[src/rtl/n64_pkg.sv]
// Shared definitions for the N64 controller event generator: event word
// layout, class codes, frame bit positions and the FSM state type.
package n64_pkg;

  // Event classes carried in the class field of an event word
  localparam logic [1:0] CLASS_BUTTON = 2'b00;
  localparam logic [1:0] CLASS_STICK  = 2'b01;
  localparam logic [1:0] CLASS_LINK   = 2'b10;

  // Bit positions inside the 8-bit event word
  localparam int EVT_PRESS_BIT = 7;
  localparam int EVT_CLASS_MSB = 6;
  localparam int EVT_CLASS_LSB = 5;
  localparam int EVT_RSVD_BIT  = 4;
  localparam int EVT_INDEX_MSB = 3;
  localparam int EVT_INDEX_LSB = 0;

  // Logical item counts: 14 buttons followed by 4 stick directions
  localparam int NUM_BUTTONS = 14;
  localparam int NUM_STICK   = 4;
  localparam int NUM_ITEMS   = NUM_BUTTONS + NUM_STICK;
  localparam int FRAME_W     = 34;

  // Frame bit carrying each logical button index (A, B, Z, Start, Up, Down,
  // Left, Right, L, R, C-Up, C-Down, C-Left, C-Right)
  localparam int BTN_BIT [NUM_BUTTONS] = '{1, 2, 3, 4, 5, 6, 7, 8,
                                           11, 12, 13, 14, 15, 16};

  // Axis fields in the frame; the lower frame bit holds the axis MSB
  localparam int X_FIELD_LO = 17;
  localparam int X_FIELD_HI = 24;
  localparam int Y_FIELD_LO = 25;
  localparam int Y_FIELD_HI = 32;

  typedef enum logic [1:0] {
    IDLE,
    LINKEV,
    SCAN
  } state_t;

  // Assemble an event word from its fields; the reserved bit stays zero
  function automatic logic [7:0] make_event(input logic       press,
                                            input logic [1:0] cls,
                                            input logic [3:0] idx);
    logic [7:0] w;
    w = '0;
    w[EVT_PRESS_BIT]                 = press;
    w[EVT_CLASS_MSB:EVT_CLASS_LSB]   = cls;
    w[EVT_INDEX_MSB:EVT_INDEX_LSB]   = idx;
    return w;
  endfunction

  // Axis bytes arrive MSB-first, so the raw field is bit-reversed
  function automatic logic signed [7:0] axis_decode(input logic [7:0] field);
    logic signed [7:0] v;
    v = {<<{field}};
    return v;
  endfunction

endpackage

[src/rtl/n64_evt_fifo.sv]
// Show-ahead event FIFO. A push into a full FIFO is refused even when a pop
// happens in the same cycle; the head reads as zero while empty.
module n64_evt_fifo #(
  parameter int WIDTH = 8,
  parameter int DEPTH = 8
) (
  input  logic             clk_50MHZ,
  input  logic             reset,
  input  logic             push,
  input  logic [WIDTH-1:0] din,
  output logic             full,
  input  logic             pop,
  output logic [WIDTH-1:0] dout,
  output logic             empty
);

  localparam int AW = $clog2(DEPTH);
  localparam logic [AW:0] FULL_COUNT = (AW+1)'(DEPTH);

  logic [WIDTH-1:0] mem [DEPTH];
  logic [AW-1:0]    wr_ptr;
  logic [AW-1:0]    rd_ptr;
  logic [AW:0]      count;
  logic             do_push;
  logic             do_pop;

  assign full    = (count == FULL_COUNT);
  assign empty   = (count == '0);
  assign do_push = push && !full;
  assign do_pop  = pop && !empty;
  assign dout    = empty ? '0 : mem[rd_ptr];

  // Storage array; contents are only meaningful between the pointers
  always_ff @(posedge clk_50MHZ) begin
    if (do_push) mem[wr_ptr] <= din;
  end

  // Pointer and occupancy bookkeeping
  always_ff @(posedge clk_50MHZ or posedge reset) begin
    if (reset) begin
      wr_ptr <= '0;
      rd_ptr <= '0;
      count  <= '0;
    end else begin
      if (do_push) wr_ptr <= wr_ptr + AW'(1);
      if (do_pop)  rd_ptr <= rd_ptr + AW'(1);
      case ({do_push, do_pop})
        2'b10:   count <= count + (AW+1)'(1);
        2'b01:   count <= count - (AW+1)'(1);
        default: count <= count;
      endcase
    end
  end

endmodule

[src/rtl/n64_input_events.sv]
// Turns N64 controller frames into press/release/link events. Each new frame
// is snapshotted, then scanned one item per cycle against the held state.
module n64_input_events
  import n64_pkg::*;
#(
  parameter int DEADZONE     = 16,
  parameter int LINK_TIMEOUT = 2500000,
  parameter int FIFO_DEPTH   = 8
) (
  input  logic                 clk_50MHZ,
  input  logic                 reset,
  input  logic [FRAME_W-1:0]   buttons,
  input  logic                 alive,
  output logic                 evt_valid,
  output logic [7:0]           evt_data,
  input  logic                 evt_ready,
  output logic [NUM_ITEMS-1:0] held,
  output logic                 link_up,
  output logic [7:0]           drop_cnt
);

  localparam int TW = $clog2(LINK_TIMEOUT + 1);
  localparam logic [TW-1:0] TMO_LIMIT   = TW'(LINK_TIMEOUT);
  localparam logic [4:0]    FIRST_STICK = 5'(NUM_BUTTONS);
  localparam logic [4:0]    LAST_ITEM   = 5'(NUM_ITEMS - 1);

  state_t               state, state_d;
  logic                 alive_meta, alive_sync, alive_prev;
  logic                 frame_edge;
  logic [TW-1:0]        tmo_cnt;
  logic                 timeout;
  logic [NUM_ITEMS-1:0] frame_state;
  logic [NUM_ITEMS-1:0] snapshot;
  logic [NUM_ITEMS-1:0] held_q;
  logic [4:0]           scan_idx;
  logic                 link_q;
  logic [7:0]           drop_q;
  logic signed [7:0]    x_axis, y_axis;
  logic                 unused_frame_bits;
  logic                 item_new, item_changed, item_is_stick;
  logic [3:0]           item_index;
  logic                 fifo_push, fifo_full, fifo_empty;
  logic [7:0]           push_data;
  logic                 snap_load, snap_clear, idx_clr, idx_inc, held_wr;
  logic                 link_set, link_clr, drop;

  // Decode the live frame into the 18 logical items
  for (genvar i = 0; i < NUM_BUTTONS; i++) begin : g_btn
    assign frame_state[i] = buttons[BTN_BIT[i]];
  end
  assign x_axis = axis_decode(buttons[X_FIELD_HI:X_FIELD_LO]);
  assign y_axis = axis_decode(buttons[Y_FIELD_HI:Y_FIELD_LO]);
  assign frame_state[NUM_BUTTONS + 0] = int'(x_axis) < -DEADZONE;
  assign frame_state[NUM_BUTTONS + 1] = int'(x_axis) > DEADZONE;
  assign frame_state[NUM_BUTTONS + 2] = int'(y_axis) < -DEADZONE;
  assign frame_state[NUM_BUTTONS + 3] = int'(y_axis) > DEADZONE;
  assign unused_frame_bits = ^{buttons[0], buttons[10:9], buttons[33]};

  assign frame_edge    = alive_sync ^ alive_prev;
  assign timeout       = link_q && (tmo_cnt == TMO_LIMIT);
  assign item_new      = snapshot[scan_idx];
  assign item_changed  = item_new != held_q[scan_idx];
  assign item_is_stick = scan_idx >= FIRST_STICK;
  assign item_index    = item_is_stick ? 4'(scan_idx - FIRST_STICK) : scan_idx[3:0];

  assign held     = held_q;
  assign link_up  = link_q;
  assign drop_cnt = drop_q;
  assign evt_valid = !fifo_empty;

  // Two-flop synchronizer plus the previous sample used for edge detection
  always_ff @(posedge clk_50MHZ or posedge reset) begin
    if (reset) begin
      alive_meta <= 1'b0;
      alive_sync <= 1'b0;
      alive_prev <= 1'b0;
    end else begin
      alive_meta <= alive;
      alive_sync <= alive_meta;
      alive_prev <= alive_sync;
    end
  end

  // Link watchdog: restarts on any frame, idles while down, holds at the limit
  always_ff @(posedge clk_50MHZ or posedge reset) begin
    if (reset)                   tmo_cnt <= '0;
    else if (frame_edge)         tmo_cnt <= '0;
    else if (!link_q)            tmo_cnt <= '0;
    else if (tmo_cnt != TMO_LIMIT) tmo_cnt <= tmo_cnt + TW'(1);
  end

  // FSM state register
  always_ff @(posedge clk_50MHZ or posedge reset) begin
    if (reset) state <= IDLE;
    else       state <= state_d;
  end

  // Next state and datapath controls; a full FIFO stalls the current item
  always_comb begin
    state_d    = state;
    fifo_push  = 1'b0;
    push_data  = '0;
    snap_load  = 1'b0;
    snap_clear = 1'b0;
    idx_clr    = 1'b0;
    idx_inc    = 1'b0;
    held_wr    = 1'b0;
    link_set   = 1'b0;
    link_clr   = 1'b0;
    drop       = 1'b0;
    unique case (state)
      IDLE: begin
        if (frame_edge) begin
          snap_load = 1'b1;
          idx_clr   = 1'b1;
          state_d   = link_q ? SCAN : LINKEV;
        end else if (timeout) begin
          snap_clear = 1'b1;
          idx_clr    = 1'b1;
          state_d    = LINKEV;
        end
      end
      LINKEV: begin
        drop      = frame_edge;
        push_data = make_event(!link_q, CLASS_LINK, 4'd0);
        if (!fifo_full) begin
          fifo_push = 1'b1;
          link_set  = !link_q;
          link_clr  = link_q;
          state_d   = SCAN;
        end
      end
      SCAN: begin
        drop      = frame_edge;
        push_data = make_event(item_new, item_is_stick ? CLASS_STICK : CLASS_BUTTON,
                               item_index);
        if (!item_changed || !fifo_full) begin
          fifo_push = item_changed;
          held_wr   = item_changed;
          if (scan_idx == LAST_ITEM) state_d = IDLE;
          else                       idx_inc = 1'b1;
        end
      end
      default: state_d = IDLE;
    endcase
  end

  // Snapshot, scan position, held state, link flag and drop counter
  always_ff @(posedge clk_50MHZ or posedge reset) begin
    if (reset) begin
      snapshot <= '0;
      scan_idx <= '0;
      held_q   <= '0;
      link_q   <= 1'b0;
      drop_q   <= '0;
    end else begin
      if (snap_load)       snapshot <= frame_state;
      else if (snap_clear) snapshot <= '0;
      if (idx_clr)         scan_idx <= '0;
      else if (idx_inc)    scan_idx <= scan_idx + 5'd1;
      if (held_wr)         held_q[scan_idx] <= item_new;
      if (link_set)        link_q <= 1'b1;
      else if (link_clr)   link_q <= 1'b0;
      if (drop && drop_q != 8'hFF) drop_q <= drop_q + 8'd1;
    end
  end

  n64_evt_fifo #(
    .WIDTH (8),
    .DEPTH (FIFO_DEPTH)
  ) u_fifo (
    .clk_50MHZ (clk_50MHZ),
    .reset     (reset),
    .push      (fifo_push),
    .din       (push_data),
    .full      (fifo_full),
    .pop       (evt_valid && evt_ready),
    .dout      (evt_data),
    .empty     (fifo_empty)
  );

endmodule

[config.mk]
export PLATFORM = ihp-sg13g2
export DESIGN_NAME = n64_input_events
export DESIGN_NICKNAME = d
export VERILOG_FILES = /design/src/rtl/n64_pkg.sv /design/src/rtl/n64_evt_fifo.sv /design/src/rtl/n64_input_events.sv
export SDC_FILE = /design/constraint.sdc
export NUM_CORES = 1
export LEC_CHECK = 0
export BUFFER_PORTS_ARGS = -buffer_cell sg13g2_buf_2
export CAP_MARGIN = 0
export CORE_ASPECT_RATIO = 2
export CORE_MARGIN = 24
export CORE_UTILIZATION = 64
export CTS_CLUSTER_SIZE = 5
export DETAILED_ROUTE_END_ITERATION = 12
export PLACE_DENSITY_LB_ADDON = 0.1
export RECOVER_POWER = 100
export REMOVE_ABC_BUFFERS = 1
export SETUP_SLACK_MARGIN = 0.4
export SLEW_MARGIN = 20
export SYNTH_ARGS = -nofsm -noshare
export SYNTH_HDL_FRONTEND = slang
export SYNTH_HIERARCHICAL = 1
export SYNTH_SLANG_ARGS = --single-unit
[constraint.sdc]
create_clock -name clk_50MHZ -period 4.9 [get_ports clk_50MHZ]
set_input_delay 0.98 -clock clk_50MHZ [delete_from_list [all_inputs] [get_ports clk_50MHZ]]
set_output_delay 0.98 -clock clk_50MHZ [all_outputs]
set_load 0.05 [all_outputs]
Word level (Yosys, flattened, before mapping)
Memory sizes are Yosys's and may differ from the RTL's.
Index checks and enable logic that the tools add are counted.

word-level totals
  register bits after elaboration = 87
  memory bits (writable) = 64
  bits of input ports = 38
  output and inout port bits = 36
  logic and storage cells = 113
  memories kept = 1

memories
  memory      depth  width  rd ports  clocked after Yosys merged registers in  wr ports  line                RTL
  u_fifo.mem  8      8      1         0                                        1         n64_evt_fifo.sv:20  logic [WIDTH-1:0] mem [DEPTH];

operators by class
  $add $sub $neg = 8
  magnitude comparators = 7
  equal/unequal tests = 15
  mux-type cells = 49
  bitwise logic cells = 1
  reduce and logical (&&, ||, !) cells = 19

operators with widths
  kind                     number
  $mux W22                 3
  $mux W18                 2
  $mux W1                  26
  $add A22 B1 Y22 const B  1
  $eq A22 B22 Y1 const B   1
  $ne A22 B22 Y1 const B   1
  $bwmux W18               1
  $gt A8 B6 Y1 const B     2
  $lt A8 B5 Y1 const B     2
  $pmux W8 S2              1
  $mux W2                  6
  $bmux W1 S5              2
  $mux W5                  2
  $add A8 B1 Y8 const B    1
  $mux W8                  1
  $ne A8 B8 Y1 const B     1
  $pmux W4 S2              1
  $reduce_bool A2 Y1       4
  $add A3 B1 Y3 const B    2
  $logic_and A1 B1 Y1      6
  $lt A5 B6 Y1 const B     1
  $ne A2 B2 Y1 const B     3
  $pmux W2 S3              1
  $add A5 B1 Y5 const B    1
  other kinds (22)         27

Longest topological paths before layout
Gate-level depths: netlist of run 1.

  depth after elaboration = 10
  depth in mapped cells = 14
  depth with buffers taken out = 11

By module
Netlist of run 1, hierarchy kept.

modules (own cells, without submodules)
  module            times used  cells an instance  area each (um^2)  sequential area each (um^2)
  n64_input_events  1           411                7300.6            3772.1
  n64_evt_fifo      1           308                6471.4            3625.2

Worst setup path after synthesis of run 1
OpenSTA, ideal clock, no wires.

  kind = register to register
  from = reg scan_idx[1]
  to = mem u_fifo.mem[6][7]
  setup time = 124 ps
  arrival = 1997 ps
  data required time = 4776 ps
  setup slack = 2779 ps
  stages on the path, launching flop included = 15
  path buffers = 3
  clock period less this slack = 2121 ps
  cell sequence = dfrbpq_1 > buf_8 > mux2_1 > mux4_1 > and2_1 > or3_1 > buf_2 > xnor2_1 > a21oi_1 > nor2_1 > inv_1 > a21oi_2 > and4_1 > buf_2 > mux2_1

between the ends
  longest elaborated chain between the ends = 10
  elaborated cells on any way between the ends = 13
  classes of those cells = eq/ne (1); mux (9); reduce/logical (3)

ends and longest elaborated chain
  element                                line                                            RTL
  start, declared                        n64_input_events.sv:35                          logic [4:0] scan_idx;
  start signal, assigned                 n64_input_events.sv:160                         else if (idx_inc) scan_idx <= scan_idx + 5'd1;
  $bmux W1 S5, on equally long branches  n64_input_events.sv:61, n64_input_events.sv:62
  $mux W1, on equally long branches      n64_input_events.sv:61, n64_input_events.sv:62
  $ne A1 B1 Y1 (*)                       n64_input_events.sv:62                          assign item_changed = item_new != held_q[scan_idx];
  $logic_not A1 Y1                       n64_input_events.sv:137                         if (!item_changed || !fifo_full) begin
  $logic_or A1 B1 Y1                     n64_input_events.sv:137
  $mux W1 (*)                            n64_input_events.sv:137
  $pmux W1 S2 (*)                        n64_input_events.sv:111                         unique case (state)
  named net fifo_push                    n64_input_events.sv:42                          logic fifo_push, fifo_full, fifo_empty;
  $logic_and A1 B1 Y1 (*)                n64_evt_fifo.sv:29                              assign do_push = push && !full;
  $mux W1 (*)                            n64_evt_fifo.sv:35                              if (do_push) mem[wr_ptr] <= din;
  $mux W1 (not written as such) (*)      n64_evt_fifo.sv:35
  end, declared                          n64_evt_fifo.sv:20

Mark *: on every way through the listed nets, which the timed path passes. The rest lies on a longest branch. The select of a mux whose other input is x is not followed.

Worst setup path in the final report of run 1
  from = reg scan_idx[1]
  to = mem u_fifo.mem[3][5]

The elaborated chain is that of the path after synthesis.

==> reports/qor.txt, run 1 <==
GRT Residual Overflow: 0
DR WL Metal3: 9.19 mm
Hold Fails Final Rpt: 0
Register share of total power: 43.6%
Final setup viols: 0
Remaining DRCs: 0
Ratio of cells with drive above 1 in the final layout: 8.99%
Synth Cell Area: 13,800 sq um
Root buffer cell: buf_8
DR WL/cell: 27.8 microns
Htree depth: 5
Mapped Avg Cell Area: 19.2 sq um
Status: finished, violations left
Tapcells: 0
Crit path required time: 5130 ps
RSZ-0062 raised after global routing: no
Number of I/O pins: 74
Postcts setup bufs: 0
Failing checks: fanout limit
CP bufs+invs: 2
Data arrival, critical path: 3660 ps
Clock power share: 25.3%
CP max FO: 8
Hold Crit Start: alive_meta
Area of the multi-input gates: 5680 sq um
Period utilization: 70.0%
Gr usage total: 8.95%
Final ANT Viol Nets: 0
Worst slew pin tran: 1430 ps
Dpl hpwl: 19.2 mm
Diode count: 0
Critical Path Slowest Stage Cell: nor4_1
Final worst slack: 1470 ps
TritonRoute pass-1 iters: 4
Routability cong.: 0.550
Total core area: 21,200 sq um
Peak Freq: 292 MHz
Synth Register Bits: 151
HP Class: reg2reg
Crit-path max cell delay: 1090 ps
Iteration-0 DRC Markers: 431
Vias in the first global route: 5,851
Via count: 5,836
Worst hold stages: 0
WL Metal2: 15.2 mm
Sequential fraction of the synthesis area: 53.7%
Die W: 152 microns
Switching fraction of total power: 30.1%
Fill cells: 847
Distinct cells, synth: 36
Metal4 wire len: 1.23 mm
Power, Total: 5.50 mW
Worst-Skew Late Latency: 370 ps
DP Worst Slack: 1790 ps
Die area: 38,800 sq um
Drt via density: 6.32
Clock Path Buffers: 3
Hold Crit Endpoint: alive_sync
Clock Sinks: 151
Complex-gate fraction of the synthesized area: 7.11%
Worst R2R Setup Slack: 1470 ps
Fin crit period: 3430 ps
Pins over their fanout limit: 1
Max_slew headroom: 42.9%
CP startpoint kind: flop
Worst Skew: 13.4 ps
Final net count: 954
Endpoint class of the critical path: flop
Buffers on Ports: 69
Kind of critical path: reg2reg
Comb pwr share: 31.2%
CTS resizes: 0
Initial Utilization: 65.1%
XOR/XNOR share of the synthesized area: 4.11%
Mux cell area share after synthesis: 14.3%
Clk slew on worst S/H paths: 30 ps
Maxcap violations: 0
TritonCTS clock tree: built
Largest net degree at the start of global routing: 17
RR Startpoint: scan_idx[1]
Leakage power: 420 nW
Dominant synthesized flop cell: dfrbpq_1
Cts hold-fix bufs: 0
YS warnings: 4
Net Switching: 1.66 mW
First-pass GRT wire length: 40.0 mm
P&R area growth vs syn: 18.3%
Maximum VDD drop: 6760 uV
Pwr per Cell Area: 338 nW/um^2
R2R depth: 12
Int Pwr: 3.85 mW
Chip Height: 255 microns
Initial antenna violation count: 0
Num rows: 54
CP top delay family: simple AND/OR/NAND/NOR gates
Drt total wl: 25.6 mm
Largest family of logic cells by synthesized area: simple AND/OR/NAND/NOR gates
Reg area: 7400 sq um
Final setup TNS: 0 ps
Crit-path cells: buf_1, buf_1, mux2_1, o21ai_1, nor3_1, nor2_1, xnor2_1, a21oi_1, nor2_1, nand2_1, nor4_1, mux2_1
Max layer used: Metal4
Slew Viols, Final: 0
Post-Syn Instances: 719
Reg2reg end: u_fifo/mem[3][5]
Post-synthesis simple-gate area fraction: 16.1%
CTS buffer count: 49
-- cell families (layout without fill, tap and decap cells) --
group	after synthesis	in the layout
AOI/OAI and AO/OA	99	99
xor gates and xnor gates	39	39
buffers and inverters	81	215
DFF	151	151
muxes	104	104
other	2	72
and+or+nand+nor	243	243
-- synthesized netlist by cell type (18+ instances only) --
| cell type | count | area (sq um) |
|---|---|---|
| inv_1 | 37 | 201 |
| nor3_1 | 23 | 209 |
| a22oi_1 | 31 | 336 |
| xnor2_1 | 21 | 305 |
| buf_1 | 24 | 174 |
| nor2_1 | 50 | 363 |
| dfrbpq_1 | 151 | 7400 |
| nand2_1 | 38 | 276 |
| nand2b_1 | 40 | 363 |
| mux2_1 | 100 | 1810 |
| xor2_1 | 18 | 261 |
| nand3_1 | 29 | 263 |
| o21ai_1 | 51 | 463 |
-- flip-flops by register name (all words and copies together) (netlist names) --
register,flops
drop_cnt,8
link_up,1
scan_idx,5
tmo_cnt,22
held,18
snapshot,18
state,2
alive_prev,1
u_fifo/rd_ptr,3
alive_meta,1
u_fifo/mem,64
u_fifo/count,4
u_fifo/wr_ptr,3
alive_sync,1
-- placed cells by master, fill, tap and decap left out --
cell type	count
nand2_1	38
buf_16	16
nor2b_2	1
xor2_1	18
and2_1	11
nand2b_1	40
inv_1	46
mux2_1	100
or3_1	2
dfrbpq_1	151
nor2b_1	9
buf_2	32
and3_1	11
a221oi_1	1
xnor2_1	21
o21ai_1	51
buf_8	33
a21oi_1	12
tiehi	64
nor2_1	50
a22oi_1	31
tielo	8
nor3_2	1
a21o_1	4
and4_1	4
mux4_1	4
buf_1	88
or4_1	2
nand4_1	8
nor4_1	13
nor3_1	23
nand3_1	29
nand3b_1	1
-- metal layers --
layer / up-vias / track usage, %
Metal1: 2946 / -
Metal2: 2687 / 26.6
Metal3: 203 / 11.0
Metal4: 0 / 0.294
Metal5: - / 0
-- area by class of cell --
type / count / share of cell area, %
clock inverters: 9 / 0.301
multi-input cells: 485 / 34.9
inverters: 37 / 1.24
flip-flops and latches: 151 / 45.4
tie cells: 72 / 3.21
clock buffers: 49 / 9.23
repair buffers: 120 / 5.70
-- stage by stage --
stage / utilization (%) / instances / hold WS [ps] / area [sq um]
after floorplan: - / 745 / 184 / 13800
after global placement: 70.1 / 865 / 185 / 14800
after detailed placement: 70.1 / 865 / 196 / 14800
after CTS: 77.5 / 923 / 203 / 16400
after global routing: 77.0 / 923 / 201 / 16300
final: 77.0 / 923 / 201 / 16300
-- worst max path at each step --
| stage | startpoint | to | slack (ps) | depth (start not counted) |
|---|---|---|---|---|
| detailed placement | scan_idx[1] | u_fifo/mem[0][4] | 1790 | 14 |
| CTS | scan_idx[1] | u_fifo/mem[4][5] | 1780 | 13 |
| floorplan | scan_idx[1] | u_fifo/mem[4][7] | 2300 | 11 |
| global route | scan_idx[1] | u_fifo/mem[3][3] | 1180 | 12 |
| finish | scan_idx[1] | u_fifo/mem[3][5] | 1470 | 12 |
| global placement | scan_idx[1] | u_fifo/mem[0][1] | 1840 | 14 |
-- power groups by stage --
| stage | sequential (mW) | combinational [mW] | clock [mW] |
|---|---|---|---|
| 4_1_cts | 2.40 | 1.75 | 1.40 |
| 3_3_place_gp | 2.39 | 1.68 | 0 |
| 5_1_grt | 2.43 | 1.87 | 1.46 |
| 6_report | 2.40 | 1.71 | 1.39 |
| 2_1_floorplan | 2.50 | 1.10 | 0 |
| 3_5_place_dp | 2.41 | 1.73 | 0 |
Note: power is estimated with default switching activity, not from simulation.
==> run 2: changes to the inputs <==
CORE_UTILIZATION = 59   (was 64)
clock period = 3.25 ns   (was 4.9 ns; I/O delays follow)
==> reports/qor.txt, run 2 (synthesis results as in run 1) <==
Final setup viols: 0
Failing checks: fanout limit
HP Class: reg2reg
CTS buffer count: 49
CP startpoint kind: flop
Total core area: 22,900 sq um
Maximum VDD drop: 7260 uV
Clock Sinks: 151
Commonest non-fill, non-tap cells in the layout: dfrbpq_1, mux2_1, buf_1, tiehi, o21ai_1
Metal4 wire len: 613 microns
Endpoint class of the critical path: flop
Initial Utilization: 60.2%
Number of I/O pins: 74
Post-DP Area: 14,900 sq um
Max_slew headroom: 79.3%
Initial antenna violation count: 0
Tapcells: 0
Clock Path Buffers: 3
Iteration-0 DRC Markers: 315
Post-route cell area: 16,300 sq um
Vias in the first global route: 5,935
P&R area growth vs syn: 18.5%
TritonCTS clock tree: built
Largest net degree at the start of global routing: 17
Data arrival, critical path: 3040 ps
Commonest non-fill, non-tap cell in the layout: dfrbpq_1
Root buffer cell: buf_8
Via count: 5,764
Clk slew on worst S/H paths: 30 ps
Ratio of cells with drive above 1 in the final layout: 9.06%
Top Registers: u_fifo/mem: 64 flops, tmo_cnt: 22 flops
Peak Freq: 358 MHz
Slew Viols, Final: 0
Final core occ: 71.4%
Final net count: 958
Routability cong.: 0.566
Maxcap violations: 0
Hold Fails Final Rpt: 0
Die area: 41,200 sq um
Num rows: 56
Remaining DRCs: 0
RSZ-0062 raised after global routing: no
Reg2reg end: u_fifo/mem[4][2]
Buffers on Ports: 69
Die W: 156 microns
Kind of critical path: reg2reg
Leakage power: 521 nW
Drt via density: 6.22
Worst-Skew Late Latency: 370 ps
Hold Crit Start: alive_meta
Worst Skew: 8.82 ps
Pwr per Cell Area: 508 nW/um^2
DR WL/cell: 26.9 microns
Pins over their fanout limit: 1
Diode count: 0
First-pass GRT wire length: 39.7 mm
Crit path required time: 3490 ps
RR Startpoint: scan_idx[1]
Htree depth: 5
Drt total wl: 24.9 mm
R2R depth: 15
TritonRoute pass-1 iters: 4
Max FFs per register: 64
Status: finished, violations left
Worst R2R Setup Slack: 450 ps
Gr usage total: 8.45%
GRT Residual Overflow: 0
Dpl hpwl: 18.6 mm
CP max FO: 8
Fin crit period: 2800 ps
Final setup TNS: 0 ps
Hold Crit Endpoint: alive_sync
DR WL Metal3: 9.62 mm
CTS resizes: 0
Worst slew pin tran: 520 ps
Cts hold-fix bufs: 0
Postcts setup bufs: 0
Worst hold slack: 206 ps
Power, Total: 8.29 mW
Final ANT Viol Nets: 0
Largest reg by FF count: u_fifo/mem
Worst hold stages: 0
Period utilization: 86.1%
Chip Height: 264 microns
WL Metal2: 14.7 mm
[run 2: cell count changes in the layout (fill, tap and decap cells not counted), sizes merged]
| cell | delta |
|---|---|
| buf | +4 |
[run 2: worst max-delay path by stage]
| stage | cells after the start | end | slack, ps | from |
|---|---|---|---|---|
| global placement | 14 | u_fifo/mem[6][5] | 590 | scan_idx[1] |
| global route | 15 | u_fifo/mem[4][5] | 210 | scan_idx[1] |
| detailed placement | 14 | u_fifo/mem[6][5] | 570 | scan_idx[1] |
| finish | 15 | u_fifo/mem[4][2] | 450 | scan_idx[1] |
| floorplan | 11 | u_fifo/mem[4][7] | 650 | scan_idx[1] |
| CTS | 14 | u_fifo/mem[6][5] | 540 | scan_idx[1] |
[run 2: area by class of cell]
cell class | instances | area (sq um)
clock buffers | 49 | 1500
clock inverters | 9 | 49.0
fillers | 1008 | 6540
inverters | 37 | 201
multi-input cells | 485 | 5690
flip-flops and latches | 151 | 7400
tie cells | 72 | 523
repair buffers | 124 | 958
[run 2: where the power goes]
group	switching [mW]	internal (mW)
combinational	1.57	1.01
clock	0.646	1.47
sequential	0.274	3.32
[run 2: worst max-delay path: stages, from the launching register on]
cell	delay (ps)
dfrbpq_1	270
buf_1	250
buf_1	200
nor2_1	80
nand2_1	80
a21oi_1	50
or3_1	260
xnor2_1	210
a21oi_1	110
nor2_1	130
inv_1	70
a21oi_1	150
buf_1	210
nand4_1	170
buf_1	250
mux2_1	190
[run 2: routing by layer]
metal / share of wire (%) / GRT usage [%] / vias up
Metal2: 59 / 23.5 / 2675
Metal3: 39 / 11.5 / 129
Metal4: 2.5 / 0.0331 / 0
Metal1: - / - / 2960
Metal5: 0 / 0 / -
[run 2: metrics by stage]
stage	setup slack [ps]	cells
4_1_cts	538	927
6_report	453	927
3_3_place_gp	595	869
5_1_grt	211	927
2_1_floorplan	650	745
3_5_place_dp	566	869
==> run 3: changes to the inputs <==
ABC_AREA = 1   (was not set)
CORE_UTILIZATION = 60   (was 59)
==> reports/qor.txt, run 3 <==
Status: finished, violations left
Failing checks: fanout limit
Fin crit period: 2720 ps
DR WL Metal3: 9.08 mm
Clock Sinks: 151
WL Metal2: 14.9 mm
Clock power share: 28.0%
Comb pwr share: 24.7%
Crit-path cells: buf_1, nor2_1, nand2_1, nand2_1, nor2_1, nor2b_1, nor2_1, nor2b_1, nand2_1, nand2_1, nand3_1, nand2b_1, nand2_1, inv_4, nand2b_1, nor2_1, nand2_1, buf_1, o21ai_1
Largest reg by FF count: u_fifo/mem
Int Pwr: 5.35 mW
Kind of critical path: reg2reg
Root buffer cell: buf_8
Die area: 41,200 sq um
Register share of total power: 47.4%
Number of I/O pins: 74
RSZ-0062 raised after global routing: no
Mapped Avg Cell Area: 15.1 sq um
Iteration-0 DRC Markers: 426
Metal4 wire len: 976 microns
HP Class: reg2reg
Worst Skew: 8.44 ps
Post-route cell area: 16,500 sq um
Die W: 156 microns
Via count: 6,538
Max_slew headroom: 83.2%
Hold Fails Final Rpt: 0
Post-DP Area: 15,100 sq um
Top cell type's share of synthesized area: 52.7%
Final ANT Viol Nets: 0
Power, Total: 7.50 mW
Post-synth top cells: nand2_1, dfrbpq_1, inv_1
Crit path required time: 3470 ps
Diode count: 0
TritonRoute pass-1 iters: 4
DR WL/cell: 21.8 microns
Dpl cells: 1,088
Commonest non-fill, non-tap cell in the layout: nand2_1
Finished Layout Cells: 1,146
Routability cong.: 0.547
Final setup TNS: 0 ps
Distinct cells, synth: 35
Peak Freq: 368 MHz
Synth Register Bits: 151
Buffers on Ports: 69
Top Registers: u_fifo/mem: 64 flops, tmo_cnt: 22 flops
Drt via density: 5.71
Cts hold-fix bufs: 0
Vias in the first global route: 6,400
CP startpoint kind: flop
Maximum VDD drop: 6410 uV
Synth Cell Area: 14,000 sq um
Slew Viols, Final: 0
Post-Syn Instances: 931
First-pass GRT wire length: 40.8 mm
Fill cells: 1,112
Most used cell, CP: nand2_1
Critical Path Slowest Stage Cell: dfrbpq_1
CP max FO: 8
Largest net degree at the start of global routing: 17
Dpl hpwl: 19.0 mm
Initial antenna violation count: 0
Worst hold slack: 191 ps
Max FFs per register: 64
Final net count: 1,177
Pwr per Cell Area: 455 nW/um^2
Period utilization: 83.6%
Clock Path Buffers: 3
TritonCTS clock tree: built
Pins over their fanout limit: 1
Maxcap violations: 0
GRT Residual Overflow: 0
Commonest non-fill, non-tap cells in the layout: nand2_1, dfrbpq_1, inv_1, nor2_1, buf_1
Gr usage total: 8.57%
CTS buffer count: 49
Leakage power: 484 nW
Clk slew on worst S/H paths: 30 ps
Drt total wl: 25.0 mm
Chip Height: 264 microns
Initial Utilization: 61.3%
P&R area growth vs syn: 17.6%
Dominant synthesized flop cell: dfrbpq_1
Crit-path max cell delay: 230 ps
Data arrival, critical path: 2940 ps
Postcts setup bufs: 0
Switching fraction of total power: 28.7%
Final setup viols: 0
Sequential fraction of the synthesis area: 52.7%
Remaining DRCs: 0
Total core area: 22,900 sq um
Tapcells: 0
Most numerous cell in the Yosys netlist: nand2_1
Synth top area cells: dfrbpq_1, nand2_1, o21ai_1
YS warnings: 4
Worst slew pin tran: 421 ps
Net Switching: 2.15 mW
Largest area contributor in the netlist: dfrbpq_1
Htree depth: 5
CTS resizes: 0
Ratio of cells with drive above 1 in the final layout: 9.08%
Worst-Skew Late Latency: 370 ps
Endpoint class of the critical path: flop
Num rows: 56
run 3: path summary, 6_finish.rpt:
kind                       slack, ps  depth (start not counted)        start                to
min in group asynchronous        590                          2        reset  u_fifo/wr_ptr[1]
setup / recovery                 530                         19  scan_idx[1]  u_fifo/mem[0][7]
hold reg to reg                  190                          0   alive_meta        alive_sync
max in group asynchronous       1820                          5        reset        alive_meta
hold / removal                   190                          0   alive_meta        alive_sync
setup reg to reg                 530                         19  scan_idx[1]  u_fifo/mem[0][7]
run 3: area by class of cell:
class | instances | area [sq um] | area share, %
Multi-Input combinational cell | 636 | 5470 | 33.2
Clock inverter | 9 | 49.0 | 0.297
Timing Repair Buffer | 128 | 987 | 5.98
Clock buffer | 49 | 1500 | 9.12
Sequential cell | 151 | 7400 | 44.8
Inverter | 106 | 604 | 3.66
Tie cell | 67 | 486 | 2.95
run 3: layer usage:
layer | up-vias | GRT usage, % | part of all wire [%]
Metal1 | 3510 | - | -
Metal2 | 2845 | 24.6 | 60
Metal3 | 183 | 11.1 | 36
Metal4 | 0 | 0 | 3.9
Metal5 | - | 0 | 0
run 3: power groups by stage:
stage                     Combinational [mW]  Clock (mW)  Sequential [mW]
after CTS                               1.92        2.12             3.56
after floorplan                         1.20           0             3.67
after detailed placement                1.90           0             3.58
after global routing                    2.08        2.20             3.60
final                                   1.85        2.10             3.55
after global placement                  1.87           0             3.57
run 3: cells by family after synthesis:
family / Yosys count / share of synthesized area, %
XOR/XNOR: 16 / 1.66
AO/OA/AOI/OAI: 172 / 11.5
flip-flops: 151 / 52.7
other: 2 / 0.103
AND/OR/NAND/NOR: 448 / 26.4
buffers and inverters: 142 / 7.61
run 3: critical path: cells and delay by family, from the launching register on:
kind	cells	cell delay, ps
and+or+nand+nor	15	1730
DFF	1	230
buffers and inverters	3	480
AOI/OAI and AO/OA	1	130
run 3: metrics by stage:
stage	setup WS (ps)	utilization [%]
after global routing	273	72.2
after floorplan	843	-
after CTS	699	72.8
after detailed placement	742	66.0
after global placement	762	66.0
final	534	72.2
